===== src/rtl/game_ctrl_n_if.sv =====
// Key/alarm-clear inputs and display outputs of the game controller.
// The master side drives keys; the slave side is the controller.
interface game_ctrl_n_if #(
  parameter int NCH = 10,
  parameter int CW  = 4
);
  localparam int SW  = $clog2(NCH + 1);
  localparam int CUW = (NCH > 1) ? $clog2(NCH) : 1;

  logic [8:0]        key;
  logic              alarm_clr;
  logic [NCH*CW-1:0] status;
  logic [2:0]        state;
  logic [SW-1:0]     sel_count;
  logic [CUW-1:0]    cursor;
  logic              alarm;
  logic [7:0]        wraps;

  modport master (output key, alarm_clr,
                  input  status, state, sel_count, cursor, alarm, wraps);
  modport slave  (input  key, alarm_clr,
                  output status, state, sel_count, cursor, alarm, wraps);
endinterface


===== src/rtl/game_ctrl_n.sv =====
// Multi-channel counter game controller: key-edge FSM, cursor moves, wrap alarm.
// Optional PAUSE state is built when GAME_CTRL_PAUSE_EN is defined.
module game_ctrl_n_chan #(
  parameter int CW   = 4,
  parameter int MODV = 10
) (
  input  logic          clk,
  input  logic          rst_n,
  input  logic          load_i,
  input  logic          load_one_i,
  input  logic          inc_i,
  output logic [CW-1:0] val_o
);
  logic [CW-1:0] val_q, val_d;

  always_comb begin
    val_d = val_q;
    if (load_i)     val_d = load_one_i ? CW'(1) : '0;
    else if (inc_i) val_d = (val_q == CW'(MODV - 1)) ? '0 : val_q + CW'(1);
  end

  always_ff @(posedge clk or negedge rst_n)
    if (!rst_n) val_q <= CW'(1);
    else        val_q <= val_d;

  assign val_o = val_q;
endmodule

module game_ctrl_n #(
  parameter int NCH       = 10,
  parameter int CW        = 4,
  parameter int MODV      = 10,
  parameter int GRID_COLS = 5,
  parameter int ALARM_CYC = 25_000_000
) (
  input logic         clk,
  input logic         rst_n,
  game_ctrl_n_if.slave bus
);
  localparam int SW  = $clog2(NCH + 1);
  localparam int CUW = (NCH > 1) ? $clog2(NCH) : 1;
  localparam int AW  = $clog2(ALARM_CYC + 1);

  typedef enum logic [2:0] {
    ST_START = 3'd0, ST_HELP = 3'd1, ST_COUNT = 3'd2, ST_PLAY = 3'd3, ST_PAUSE = 3'd4
  } state_e;

  state_e         state_q, state_d;
  logic [8:0]     key_q, key_d, kp;
  logic [SW-1:0]  sel_q, sel_d;
  logic [CUW-1:0] cursor_q, cursor_d;
  logic [7:0]     wraps_q, wraps_d;
  logic [AW-1:0]  alarm_q, alarm_d;
  logic           load_en, inc_en;
  logic [NCH-1:0][CW-1:0] chan_val;
  logic [CW-1:0]  cur_val;
  logic [31:0]    cur32, sel32;

  // Key history resets to ones so a key held through reset never pulses.
  assign key_d   = bus.key;
  assign kp      = bus.key & ~key_q;
  assign cur_val = chan_val[cursor_q];
  assign cur32   = 32'(cursor_q);
  assign sel32   = 32'(sel_q);

  always_comb begin
    state_d  = state_q;
    sel_d    = sel_q;
    cursor_d = cursor_q;
    wraps_d  = wraps_q;
    alarm_d  = (alarm_q != '0) ? alarm_q - AW'(1) : '0;
    load_en  = 1'b0;
    inc_en   = 1'b0;
    case (state_q)
      ST_START: begin
        if (kp[1])      state_d = ST_HELP;
        else if (kp[0]) state_d = ST_COUNT;
      end
      ST_HELP: begin
        if (kp[2])      state_d = ST_START;
        else if (kp[0]) state_d = ST_COUNT;
      end
      ST_COUNT: begin
        if (kp[3]) state_d = ST_START;
        else if (kp[8]) begin
          state_d  = ST_PLAY;
          load_en  = 1'b1;
          cursor_d = '0;
          wraps_d  = '0;
        end
        else if (kp[4]) sel_d = (sel_q == SW'(NCH)) ? SW'(1) : sel_q + SW'(1);
        else if (kp[5]) sel_d = (sel_q == SW'(1)) ? SW'(NCH) : sel_q - SW'(1);
      end
      ST_PLAY: begin
        if (kp[3]) begin
          state_d = ST_START;
          alarm_d = '0;
        end
`ifdef GAME_CTRL_PAUSE_EN
        else if (kp[2]) state_d = ST_PAUSE;
`endif
        else if (kp[8]) begin
          inc_en = 1'b1;
          if (cur_val == CW'(MODV - 1)) begin
            if (wraps_q != 8'hff) wraps_d = wraps_q + 8'd1;
            alarm_d = AW'(ALARM_CYC);
          end
        end
        else if (kp[4]) begin
          if (cur32 >= 32'(GRID_COLS)) cursor_d = CUW'(cur32 - 32'(GRID_COLS));
        end
        else if (kp[5]) begin
          if (cur32 + 32'(GRID_COLS) < sel32) cursor_d = CUW'(cur32 + 32'(GRID_COLS));
        end
        else if (kp[6]) cursor_d = (cursor_q == '0) ? CUW'(sel32 - 32'd1) : cursor_q - CUW'(1);
        else if (kp[7]) cursor_d = (cur32 == sel32 - 32'd1) ? '0 : cursor_q + CUW'(1);
      end
`ifdef GAME_CTRL_PAUSE_EN
      ST_PAUSE: begin
        if (kp[3])      state_d = ST_START;
        else if (kp[2]) state_d = ST_PLAY;
      end
`endif
      default: state_d = ST_START;
    endcase
    // Clear beats a same-cycle wrap reload.
    if (bus.alarm_clr) alarm_d = '0;
  end

  always_ff @(posedge clk or negedge rst_n)
    if (!rst_n) begin
      state_q  <= ST_START;
      key_q    <= '1;
      sel_q    <= SW'(1);
      cursor_q <= '0;
      wraps_q  <= '0;
      alarm_q  <= '0;
    end else begin
      state_q  <= state_d;
      key_q    <= key_d;
      sel_q    <= sel_d;
      cursor_q <= cursor_d;
      wraps_q  <= wraps_d;
      alarm_q  <= alarm_d;
    end

  for (genvar i = 0; i < NCH; i++) begin : g_chan
    game_ctrl_n_chan #(.CW(CW), .MODV(MODV)) u_chan (
      .clk       (clk),
      .rst_n     (rst_n),
      .load_i    (load_en),
      .load_one_i(SW'(i) < sel_q),
      .inc_i     (inc_en && (cursor_q == CUW'(i))),
      .val_o     (chan_val[i])
    );
  end

  assign bus.status    = chan_val;
  assign bus.state     = state_q;
  assign bus.sel_count = sel_q;
  assign bus.cursor    = cursor_q;
  assign bus.alarm     = (alarm_q != '0);
  assign bus.wraps     = wraps_q;
endmodule

===== src/flat_wrapper.sv =====
// flat-port wrapper written by rule: the top's interface ports become plain ports
module game_ctrl_n_flat 
#(
  parameter int NCH       = 10,
  parameter int CW        = 4,
  parameter int MODV      = 10,
  parameter int GRID_COLS = 5,
  parameter int ALARM_CYC = 25_000_000
)
  (clk, rst_n, bus_key, bus_alarm_clr, bus_status, bus_state, bus_sel_count, bus_cursor, bus_alarm, bus_wraps);
  game_ctrl_n_if #(.NCH(NCH), .CW(CW)) bus_i ();
  input logic clk;
  input logic rst_n;
  input wire logic [$bits(bus_i.key)-1:0] bus_key;
  input wire logic [$bits(bus_i.alarm_clr)-1:0] bus_alarm_clr;
  output wire logic [$bits(bus_i.status)-1:0] bus_status;
  output wire logic [$bits(bus_i.state)-1:0] bus_state;
  output wire logic [$bits(bus_i.sel_count)-1:0] bus_sel_count;
  output wire logic [$bits(bus_i.cursor)-1:0] bus_cursor;
  output wire logic [$bits(bus_i.alarm)-1:0] bus_alarm;
  output wire logic [$bits(bus_i.wraps)-1:0] bus_wraps;
  assign bus_i.key = bus_key;
  assign bus_i.alarm_clr = bus_alarm_clr;
  assign bus_status = bus_i.status;
  assign bus_state = bus_i.state;
  assign bus_sel_count = bus_i.sel_count;
  assign bus_cursor = bus_i.cursor;
  assign bus_alarm = bus_i.alarm;
  assign bus_wraps = bus_i.wraps;
  game_ctrl_n #(.NCH(NCH), .CW(CW), .MODV(MODV), .GRID_COLS(GRID_COLS), .ALARM_CYC(ALARM_CYC)) u_core (.clk(clk), .rst_n(rst_n), .bus(bus_i));
endmodule

===== config.mk =====
export PLATFORM = asap7
export DESIGN_NAME = game_ctrl_n_flat
export DESIGN_NICKNAME = d
export VERILOG_FILES = /design/src/rtl/game_ctrl_n_if.sv /design/src/rtl/game_ctrl_n.sv /design/src/flat_wrapper.sv
export SDC_FILE = /design/constraint.sdc
export NUM_CORES = 1
export LEC_CHECK = 0
export ABC_AREA = 1
export BUFFER_PORTS_ARGS = -buffer_cell BUFx2_ASAP7_75t_R
export CAP_MARGIN = 25
export CORE_UTILIZATION = 55
export CORNER = BC
export DETAILED_ROUTE_END_ITERATION = 7
export PLACE_DENSITY = 0.76
export SETUP_SLACK_MARGIN = 40.0
export SLEW_MARGIN = 20
export SYNTH_ARGS = -nofsm -noshare
export SYNTH_HDL_FRONTEND = slang
export SYNTH_SLANG_ARGS = --single-unit

===== constraint.sdc =====
# times in ps, capacitances in fF
create_clock -name clk -period 325 [get_ports clk]
set_input_delay 16.25 -clock clk [delete_from_list [all_inputs] [get_ports clk]]
set_output_delay 16.25 -clock clk [all_outputs]
set_load 2 [all_outputs]

**Yosys cells after proc, flatten, opt, wreduce, memory -nomap -nowiden**

Cells that the tools add are included.
Widths: inputs -> output; s select.

- Register bits: 93
- Input port bits: 12
- Output and inout port bits: 60
- Logic and storage cells: 203

- Add/sub/neg operators: 19
- $lt $le $gt $ge: 13
- Equality and inequality tests: 39
- Multiplexer cells: 83
- Bitwise logic cells: 4
- Reduce and logical (&&, ||, !) cells: 29

Operators by type and width:

| kind | count |
|---|---|
| $mux 4 | 47 |
| $mux 25 | 6 |
| $eq 4x4->1 const B | 14 |
| $add 4x1->4 const B | 12 |
| $mux 8 | 6 |
| $eq 4x32->1 | 1 |
| $lt 32x4->1 | 1 |
| $reduce_bool 25->1 | 1 |
| $sub 25x1->25 const B | 1 |
| $reduce_bool 2->1 | 12 |
| $mux 3 | 6 |
| $bmux 4 s4 | 1 |
| $eq 4x3->1 const B | 4 |
| $lt 3x4->1 const A | 4 |
| $pmux 8 s2 | 1 |
| $mux 1 | 14 |
| $pmux 3 s4 | 1 |
| $logic_and 1x1->1 | 10 |
| $ne 2x1->1 const B | 5 |
| $and 9x9->9 | 1 |
| $not 9->9 | 1 |
| $add 8x1->8 const B | 1 |
| $eq 4x1->1 const B | 2 |
| $eq 4x2->1 const B | 2 |
| 25 further kinds | 33 |

**Logic depth before layout (Yosys ltp)**

Gate-level depths: netlist of run 1.

- Depth after elaboration: 10
- Depth in mapped cells: 12
- Mapped depth without buffers: 11

**Cells and area by module**

Synthesis of run 1 repeated with hierarchy kept, for this count alone.

- Cells, all modules: 809
- Area, all modules: 107.950 um^2

Modules (own cells, without submodules):

| module | times used | cells an instance | area each (um^2) | sequential area each (um^2) |
|---|---|---|---|---|
| game_ctrl_n | 1 | 469 | 61.878 | 19.712 |
| game_ctrl_n_chan | 10 | 34 | 4.607 | 1.516 |

**Worst setup path after synthesis of run 1**

OpenSTA, ideal clock, no wires.

- Kind: reg2reg
- Start point: register u_core.cursor_q[1] (netlist: u_core.bus.cursor[1])
- End point: register u_core.alarm_q[10]
- Setup time: 14.8 ps
- Arrival: 215.0 ps
- Data required time: 310.2 ps
- Path slack: 95.1 ps
- Stages on the path, launching flop included: 12
- Path buffers: 3
- Period minus slack after synthesis: 229.9 ps
- Cells stage by stage: DFFASRHQNx1 BUFx12f AND2x4 BUFx6f NAND3x1 NAND2x2 NOR3x1 NOR3x2 NAND2x2 NAND2x2 BUFx12f NOR2x2

- Longest elaborated chain between the ends: 8

Ends and longest elaborated chain:

| item | RTL line | text |
|---|---|---|
| start, declared | game_ctrl_n.sv:51 | `logic [CUW-1:0] cursor_q, cursor_d;` |
| start signal, assigned | game_ctrl_n.sv:142 | `cursor_q <= cursor_d;` |
| $bmux 4 s4 | game_ctrl_n.sv:62 | `assign cur_val = chan_val[cursor_q];` |
| $mux 4 (not written as such) | game_ctrl_n.sv:62 |  |
| $eq 4x4->1 | game_ctrl_n.sv:104 | `if (cur_val == CW'(MODV - 1)) begin` |
| $mux 25 | game_ctrl_n.sv:104 |  |
| $mux 25 | game_ctrl_n.sv:102 | `else if (kp[8]) begin` |
| $mux 25 | game_ctrl_n.sv:95 | `if (kp[3]) begin` |
| $mux 25 | game_ctrl_n.sv:74 | `case (state_q)` |
| $mux 25 | game_ctrl_n.sv:127 | `if (bus.alarm_clr) alarm_d = '0;` |
| net u_core.alarm_d[10] | game_ctrl_n.sv:53 | `logic [AW-1:0] alarm_q, alarm_d;` |
| end signal, assigned | game_ctrl_n.sv:144 | `alarm_q <= alarm_d;` |
| end, declared | game_ctrl_n.sv:53 |  |

The timed path passes the listed nets, and every way through them passes these cells. The select of a mux whose other input is x is not followed.
A chain may end at the register's enable or synchronous reset.

**Worst setup path in the final report of run 1**

- Start point: register u_core.alarm_q[3]
- End point: output bus_alarm

- Longest elaborated chain between the ends: 1

Ends and longest elaborated chain:

| item | RTL line | text |
|---|---|---|
| $reduce_bool 25->1 | game_ctrl_n.sv:162 | `assign bus.alarm = (alarm_q != '0);` |
| end, declared | flat_wrapper.sv:20 | `output wire logic [$bits(bus_i.alarm)-1:0] bus_alarm;` |

Every way passes these cells.

==> reports/results.ini, run 1 <==
[outcome]
status = completed

[clock_network]
clk_latency_ps = 49
clkTransAtPathRegs_ps = 21
cts_tree = done
cts_sinks = 92
htreeDepth = 3
cts-root-buf = BUFx4
clockBufferDepth = 2
cts_inserted_buffers = 9

[timing]
max_freq_mhz = 3660
fin_tns_setup_ps = 0
clock_skew_ps = 3.73
finalHoldViolCount = 0
worst_hold_slack_ps = 3.42
worstMarginPinSlew_ps = 119
slew_violations = 0
finalSetupViolations = 0
finalCritPeriodShare_pct = 84.1
fin_ws_ps = 51.8
grt_setup_unrepaired = no
relSlewSlack_pct = 62.9
period_needed_ps = 273

[die]
dieHeight_um = 15.4
num_rows = 49
die_w_um = 15.4
dieArea_um2 = 237
fp.coreArea_um2 = 176
start_util_pct = 56.0
pin_count = 72

[finish]
stdcell_area_um2 = 114
n_antenna_cell = 0
syn_to_final_growth_pct = 15.4
layout-drive-gt1-share_pct = 30.2
final_net_count = 959

[synthesis]
avgSynthCellArea_um2 = 0.133
synth_area_leader_cell = DFFASRHQNx1
syn_inst = 745
synth-main-ff-cell = DFFASRHQNx1
post-synth-top-count-cell = NAND2x1
synth_cell_types = 41
ys_ff_latch = 92
synth_commonest_cells = NAND2x1, DFFASRHQNx1, INVx1, NOR2x1, AO21x1
synth_top_cell_area_share_pct = 35.3
async_reset_ff_share_pct = 100
ys_seq_area_share_pct = 35.3
syn_area_um2 = 98.8
synth_top_cells_by_area = DFFASRHQNx1, NAND2x1, NOR2x1
ys_warn_count = 1

[detailed_routing]
drt_pass1_iterations = 4
m2Wirelength_um = 756
antenna_left = 0
m3WireLength_um = 918
routed_wl_um = 1890
wire_per_inst_um = 1.80
drc = 0
vias = 6904
wl_m4_um = 164
drtIter0Drc = 177
viasPerCell = 6.58

[power]
pwr-share-clk_pct = 10.7
power_leakage_nw = 61.5
swShare_pct = 47.9
p_per_area_nw_per_um2 = 20600
p_sw_mw = 1.12
power_mw = 2.35
pwr-share-seq_pct = 27.7
peakVddDrop_mv = 5.14
internal-power_mw = 1.22
combPwrFrac_pct = 61.6

[worst_setup_path]
rr_endpoint = u_core.alarm_q[0]
max_stage_delay_ps = 49
crit_end = bus_alarm
r2r_start = u_core.bus.cursor[1]
path_depth = 7
cp_cell_sequence = AND4x1, NAND2x1, NOR2x1, AND3x2, AND4x1, NAND3x1, BUFx2
cp.required_ps = 309
cp-end-kind = output pin
cp-start-kind = register
crit_buf_inv = 1
path_class = register to output pin
crit_top_cell = AND4x1
cp_slowest_cell = DFFASRHQNx1
r2r_setup_slack_ps = 53
arrival_ps = 257
cp_top_family = simple AND/OR/NAND/NOR gates
reg2reg_depth = 10
cp-startpoint = u_core.alarm_q[3]
critPathMaxFanout = 7

[hold_path]
hold_path_class = input port to register

[global_route]
grt_max_degree = 30
grt-ovfl-total = 0
grtUsageTotal_pct = 9.74
grt_pass1_wl_um = 3070
grt_pass1_vias = 6347

[placement]
place_congestion = 0.557
hpwl_um = 1430
io_buffers = 70
placed_area_um2 = 109
place_ws_ps = 59.1

[flow_run]
max-cap-violations = 0

routing by layer:
metal | GRT usage (%) | part of all wire [%] | vias up
M7 | 0 | 0 | -
M6 | 0 | 0 | 0
M5 | 2.61 | 2.6 | 0
M4 | 1.83 | 8.7 | 48
M3 | 19.1 | 49 | 353
M2 | 24.1 | 40 | 3790
M1 | - | - | 2713
power by group through the flow:
stage	clock network [mW]	registers, mW	logic (mW)
6_report	0.251	0.651	1.45
5_1_grt	0.266	0.661	1.51
4_1_cts	0.254	0.653	1.42
3_5_place_dp	0	0.663	1.41
3_3_place_gp	0	0.662	1.40
2_1_floorplan	0	0.589	1.32
worst min path at each step:
stage / from / endpoint / slack, ps / cells past startpoint
finish: bus_alarm_clr / u_core.alarm_q[15] / 3 / 4
global placement: bus_key[6] / u_core.key_q[6] / 18 / 1
global route: bus_alarm_clr / u_core.alarm_q[15] / 3 / 4
CTS: bus_key[7] / u_core.key_q[7] / 0.6 / 4
floorplan: rst_n / u_core.bus.sel_count[0] / -10 / 0
detailed placement: bus_key[6] / u_core.key_q[6] / 18 / 1
area by class of cell:
class                   instances  area, µm²
clock inverters                 3      0.262
clock buffers                  12       1.34
inverters                      98       4.55
multi-input cells             526       56.5
well taps                      98       2.86
repair buffers                127       9.62
flip-flops and latches         92       34.9
tie cells                      93       4.07
fillers                       980       62.4
logic make-up after synthesis:
| group | share of synthesized area, % |
|---|---|
| XOR/XNOR | 6.82 |
| buffers and inverters | 7.45 |
| AO/OA/AOI/OAI | 18.3 |
| other | 0.0885 |
| AND/OR/NAND/NOR | 32.0 |
| flip-flops | 35.3 |
worst min-delay path: stages:
cell	delay, ps
BUFx2	10
AO21x1	13
AOI21x1	12
AND3x1	14
layout by cell type, fill, tap and decap left out, types with 7 or more instances in the layout:
master and count:
AO32x1 8, INVx2 7, AND3x1 27, NAND2x1 118, OAI21x1 32, NAND2x2 8
INVx1 88, XOR2x2 37, TIEHIx1 92, BUFx4 9, AO21x1 43, DFFASRHQNx1 92
OR4x1 9, NAND3x1 11, NOR2x1 76, AND4x1 9, NOR2x2 16, AOI211x1 8
OA21x2 26, AOI21x1 30, NOR3x1 7, BUFx3 15, AND2x2 35, BUFx2 111
metrics by stage:
stage                     util (%)  std cells
after floorplan                  -        836
after global placement        61.7        986
after detailed placement      61.7        986
after CTS                     64.2       1040
after global routing          64.7       1049
final                         64.7       1049
what timing repair did:
item                                   CTS  global route
resized for setup                        1             0
setup endpoints to repair                1             1
hold buffers                            39             1
endpoints found under the hold margin   33             1
setup buffers                            0             8
sequential cells by signal (all words and copies together), names as in the netlist:
register                    count
u_core.bus.sel_count            4
u_core.bus.cursor               4
u_core.alarm_q                 25
u_core.bus.state                2
u_core.key_q                    9
u_core.bus.wraps                8
u_core.g_chan.u_chan.val_o     40
Note: power is estimated with default switching activity, not from simulation.
==> run 2: changes to the inputs <==
--- a/config.mk
+++ b/config.mk
@@ -11,7 +11,7 @@
 export CORE_UTILIZATION = 55
 export CORNER = BC
 export DETAILED_ROUTE_END_ITERATION = 7
-export PLACE_DENSITY = 0.76
+export PLACE_DENSITY = 0.79
 export SETUP_SLACK_MARGIN = 40.0
 export SLEW_MARGIN = 20
 export SYNTH_ARGS = -nofsm -noshare
==> constraint.sdc (replaced) <==
# times in ps, capacitances in fF
create_clock -name clk -period 220 [get_ports clk]
set_input_delay 11 -clock clk [delete_from_list [all_inputs] [get_ports clk]]
set_output_delay 11 -clock clk [all_outputs]
set_load 2 [all_outputs]
==> run 2 against run 1 <==
Net effect:
- sequential power is 32% higher
- utilization is 10 points higher
- register-to-register slack lost 70 ps
- sequential cell count is the same
- cell count is 13% higher
- the flow now finishes with violations (setup timing)
- highest routed layer unchanged
==> reports/results.ini, run 2 (same netlist as run 1, synthesis figures left out) <==
[detailed_routing]
drtIter0Drc = 121
drc = 0
drt_pass1_iterations = 4
antenna_left = 0
viasPerCell = 6.54
wire_per_inst_um = 1.83
routed_wl_um = 2170
wl_m4_um = 221
m3WireLength_um = 1160
vias = 7759
m2Wirelength_um = 752

[placement]
place_congestion = 0.573
io_buffers = 70
hpwl_um = 1540

[die]
num_rows = 49
fp.coreArea_um2 = 176
start_util_pct = 56.0
pin_count = 72
dieArea_um2 = 237
dieHeight_um = 15.4
die_w_um = 15.4

[hold_path]
hold_path_end = u_core.key_q[5]
hold_path_class = input port to register
whs_path_depth = 5
hp-start = bus_key[5]

[finish]
layout_commonest_cell = BUFx3
fin_util_pct = 75.1
layout_common_cells = BUFx3, BUFx2, NAND2x1, DFFASRHQNx1, TIEHIx1
final_net_count = 1095
largest_reg_flops = 40
layout-drive-gt1-share_pct = 43.9
n_antenna_cell = 0
multi_input_area_um2 = 59.6
syn_to_final_growth_pct = 34.2
fillers = 821
seq_area_um2 = 34.9

[timing]
relSlewSlack_pct = 34.5
finalCritPeriodShare_pct = 108
period_needed_ps = 237
clock_skew_ps = 5.73
worstMarginPinSlew_ps = 210
grt_setup_unrepaired = yes
worst_hold_slack_ps = 5.92
fin_ws_ps = -16.9
slew_violations = 0
finalSetupViolations = 38
finalHoldViolCount = 0
max_freq_mhz = 4220

[worst_setup_path]
cp-start-kind = register
cp.required_ps = 209
cp-end-kind = output pin
reg2reg_depth = 14
r2r_setup_slack_ps = -17
critPathMaxFanout = 2
arrival_ps = 226
r2r_start = u_core.bus.cursor[0]
rr_endpoint = u_core.bus.wraps[0]
path_class = register to output pin

[power]
pwr-share-clk_pct = 9.2
power_leakage_nw = 84.2
combPwrFrac_pct = 70.0
swShare_pct = 46.1
peakVddDrop_mv = 9.22
p_sw_mw = 1.91
pwr-share-seq_pct = 20.9
internal-power_mw = 2.23
p_per_area_nw_per_um2 = 31200

[outcome]
status = complete, but fails checks
violations = setup timing

[global_route]
grt_pass1_vias = 7103
grt_pass1_wl_um = 3470
grt_max_degree = 74
grtUsageTotal_pct = 11.0
grt-ovfl-total = 0

[clock_network]
clkTransAtPathRegs_ps = 23
cts_inserted_buffers = 9
cts_sinks = 92
clk_latency_ps = 52
clockBufferDepth = 2
cts_tree = done
cts-root-buf = BUFx4
htreeDepth = 3

[flow_run]
max-cap-violations = 0

## run 2: critical path: stages (launching register included)
cell         delay (ps)
DFFASRHQNx1          45
BUFx3                16
AND4x1               26
NAND2x2              10
NOR2x2                9
AND3x4               21
AND4x1               24
NAND3x1               8
BUFx3                15
## run 2: routing by layer
layer  up-vias  global-route usage [%]  part of all wire, %
M1        2986                       -                    -
M2        4233                    25.1                   35
M3         483                    23.5                   53
M4          57                    2.79                   10
M5           0                    2.13                  1.9
M6           0                       0                    0
M7           -                       0                    0
## run 2: cell type report
cell class | count | share of cell area, %
sequential | 92 | 26.3
tap | 98 | 2.16
multi-input combinational | 526 | 44.9
clock buffer | 9 | 0.693
clock inverter | 7 | 0.693
tie | 93 | 3.07
timing repair buffer | 263 | 18.5
inverter | 98 | 3.69
## run 2: power by group through the flow
stage	logic [mW]	registers, mW	clock network [mW]
floorplan	2.00	0.871	0
global placement	2.48	0.893	0
detailed placement	2.50	0.895	0
CTS	2.79	0.858	0.380
global route	3.00	0.873	0.397
finish	2.89	0.862	0.378
## run 2: worst max-delay path by stage
stage	from	to	slack, ps	cells after the start
after floorplan	u_core.bus.cursor[1]	u_core.alarm_q[10]	-7	12
after CTS	u_core.alarm_q[6]	bus_alarm	-18	8
after detailed placement	u_core.bus.cursor[1]	u_core.alarm_q[7]	-2	12
after global routing	u_core.alarm_q[6]	bus_alarm	-26	8
final	u_core.alarm_q[6]	bus_alarm	-17	8
after global placement	u_core.bus.cursor[1]	u_core.alarm_q[4]	-0.4	12
## run 2: repair_timing
action	in CTS	in global routing
setup buffers	45	19
cloned	2	0
setup endpoints to repair	84	85
pin swaps	59	48
hold buffers	40	1
gates resized for setup	66	24
hold endpoints to repair	97	2
## run 2: through the flow
step	cells	power, mW	cell area, µm²	setup slack (ps)	setup TNS [ps]
2_1_floorplan	836	2.87	104	-7.05	-84.4
3_3_place_gp	1063	3.38	118	-0.406	-0.926
3_5_place_dp	1063	3.39	118	-2.27	-29.3
4_1_cts	1166	4.02	130	-18.0	-152
5_1_grt	1186	4.27	133	-25.6	-504
6_report	1186	4.13	133	-16.9	-301
==> run 3: changes to the inputs <==
--- a/config.mk
+++ b/config.mk
@@ -12,6 +12,7 @@
 export CORNER = BC
 export DETAILED_ROUTE_END_ITERATION = 7
 export PLACE_DENSITY = 0.79
+export RECOVER_POWER = 50
 export SETUP_SLACK_MARGIN = 40.0
 export SLEW_MARGIN = 20
 export SYNTH_ARGS = -nofsm -noshare
==> run 3 against run 2 <==
Net effect:
- the run ends with slew limit, setup timing unresolved
- global-route usage stayed put
- sequential share of layout area hardly changed
- clock power hardly changed
- register-to-register slack hardly changed
==> reports/results.ini, run 3 (same netlist as run 1, synthesis figures left out) <==
[power]
power_mw = 4.13
peakVddDrop_mv = 9.22
p_per_area_nw_per_um2 = 31200
power_leakage_nw = 84.0

[detailed_routing]
antenna_left = 0
drtIter0Drc = 121
top_layer = M5
wire_per_inst_um = 1.83
drc = 0
routed_wl_um = 2170
drt_pass1_iterations = 4
m3WireLength_um = 1160
vias = 7759
viasPerCell = 6.54
m2Wirelength_um = 752
wl_m4_um = 221

[outcome]
status = complete, but fails checks
violations = slew limit, setup timing

[worst_setup_path]
cp-end-kind = output pin
r2r_start = u_core.bus.cursor[0]
critPathMaxFanout = 2
reg2reg_depth = 14
r2r_setup_slack_ps = -17
arrival_ps = 226
rr_endpoint = u_core.bus.wraps[0]
cp-start-kind = register
cp.required_ps = 209
path_class = register to output pin

[timing]
slew_violations = 27
finalSetupViolations = 38
relSlewSlack_pct = -3.55
grt_setup_unrepaired = yes
worstMarginPinSlew_ps = 331
period_needed_ps = 237
clock_skew_ps = 5.73
finalCritPeriodShare_pct = 108
finalHoldViolCount = 0
fin_ws_ps = -16.9
max_freq_mhz = 4220

[hold_path]
whs_path_depth = 5
hold_path_end = u_core.key_q[5]
hold_path_class = input port to register
hp-start = bus_key[5]

[finish]
largest_reg_flops = 40
layout_commonest_cell = BUFx2
multi_input_area_um2 = 59.6
final_cells = 1186
layout-drive-gt1-share_pct = 43.9
syn_to_final_growth_pct = 34.1
n_antenna_cell = 0
seq_area_um2 = 34.9
layout_common_cells = BUFx2, BUFx3, NAND2x1, DFFASRHQNx1, TIEHIx1
fillers = 821
final_net_count = 1095

[global_route]
grt_max_degree = 74
grtUsageTotal_pct = 11.0
grt_pass1_wl_um = 3470
grt-ovfl-total = 0
grt_pass1_vias = 7103

[placement]
dp_cells = 1063
io_buffers = 70
place_ws_ps = -2.27
hpwl_um = 1540
place_congestion = 0.573

[die]
num_rows = 49
die_w_um = 15.4
pin_count = 72
dieHeight_um = 15.4
start_util_pct = 56.0
fp.coreArea_um2 = 176
dieArea_um2 = 237

[clock_network]
clkTransAtPathRegs_ps = 23
cts_inserted_buffers = 9
htreeDepth = 3
clk_latency_ps = 52
cts_tree = done
clockBufferDepth = 2
cts-root-buf = BUFx4
cts_sinks = 92

[flow_run]
max-cap-violations = 0

-- run 3: cell types whose count changed in the layout (fill, tap and decap cells not counted) --
cell	previous run	this run
BUFx2	107	109
BUFx3	109	108
BUFx6f	38	37
-- run 3: what timing repair did --
action / 4_1_cts / 5_1_grt
setup buffers: 45 / 19
resized for setup: 66 / 24
endpoints found under the setup margin: 84 / 85
hold buffers: 40 / 1
cloned: 2 / 0
endpoints found under the hold margin: 97 / 2
pin swaps: 59 / 48
-- run 3: final cells by class --
| type | instances | area share [%] |
|---|---|---|
| clock buffers | 9 | 0.693 |
| clock inverters | 7 | 0.693 |
| inverters | 98 | 3.70 |
| multi-input cells | 526 | 44.9 |
| flip-flops and latches | 92 | 26.3 |
| well taps | 98 | 2.16 |
| tie cells | 93 | 3.07 |
| repair buffers | 263 | 18.4 |
-- run 3: worst max-delay path, cell delays in order (launching register included) --
cell and delay (ps):
DFFASRHQNx1 45, BUFx3 16, AND4x1 26, NAND2x2 10, NOR2x2 9, AND3x4 21, AND4x1 24, NAND3x1 8
BUFx3 15
-- run 3: how the worst max path moves through the flow --
stage | startpoint | endpoint | slack (ps) | cells past startpoint
3_5_place_dp | u_core.bus.cursor[1] | u_core.alarm_q[7] | -2 | 12
2_1_floorplan | u_core.bus.cursor[1] | u_core.alarm_q[10] | -7 | 12
4_1_cts | u_core.alarm_q[6] | bus_alarm | -18 | 8
6_report | u_core.alarm_q[6] | bus_alarm | -17 | 8
3_3_place_gp | u_core.bus.cursor[1] | u_core.alarm_q[4] | -0.4 | 12
5_1_grt | u_core.alarm_q[6] | bus_alarm | -26 | 8
-- run 3: per-layer routing --
metal | vias up | track usage [%]
M1 | 2986 | -
M2 | 4233 | 25.1
M3 | 483 | 23.5
M4 | 57 | 2.79
M5 | 0 | 2.13
M6 | 0 | 0
M7 | - | 0
-- run 3: where the power goes --
group | switching, mW | internal [mW]
registers | 0.158 | 0.705
clock network | 0.254 | 0.125
logic | 1.49 | 1.40
total | 1.91 | 2.23
-- run 3: metrics by stage --
step | hold WS, ps | util, % | TNS (ps) | cell area [µm²]
2_1_floorplan | -14.8 | - | -84.4 | 104
3_3_place_gp | 12.9 | 66.7 | -0.926 | 118
3_5_place_dp | 13.1 | 66.7 | -29.3 | 118
4_1_cts | 3.08 | 73.6 | -152 | 130
5_1_grt | 3.36 | 75.1 | -504 | 133
6_report | 5.92 | 75.1 | -301 | 133
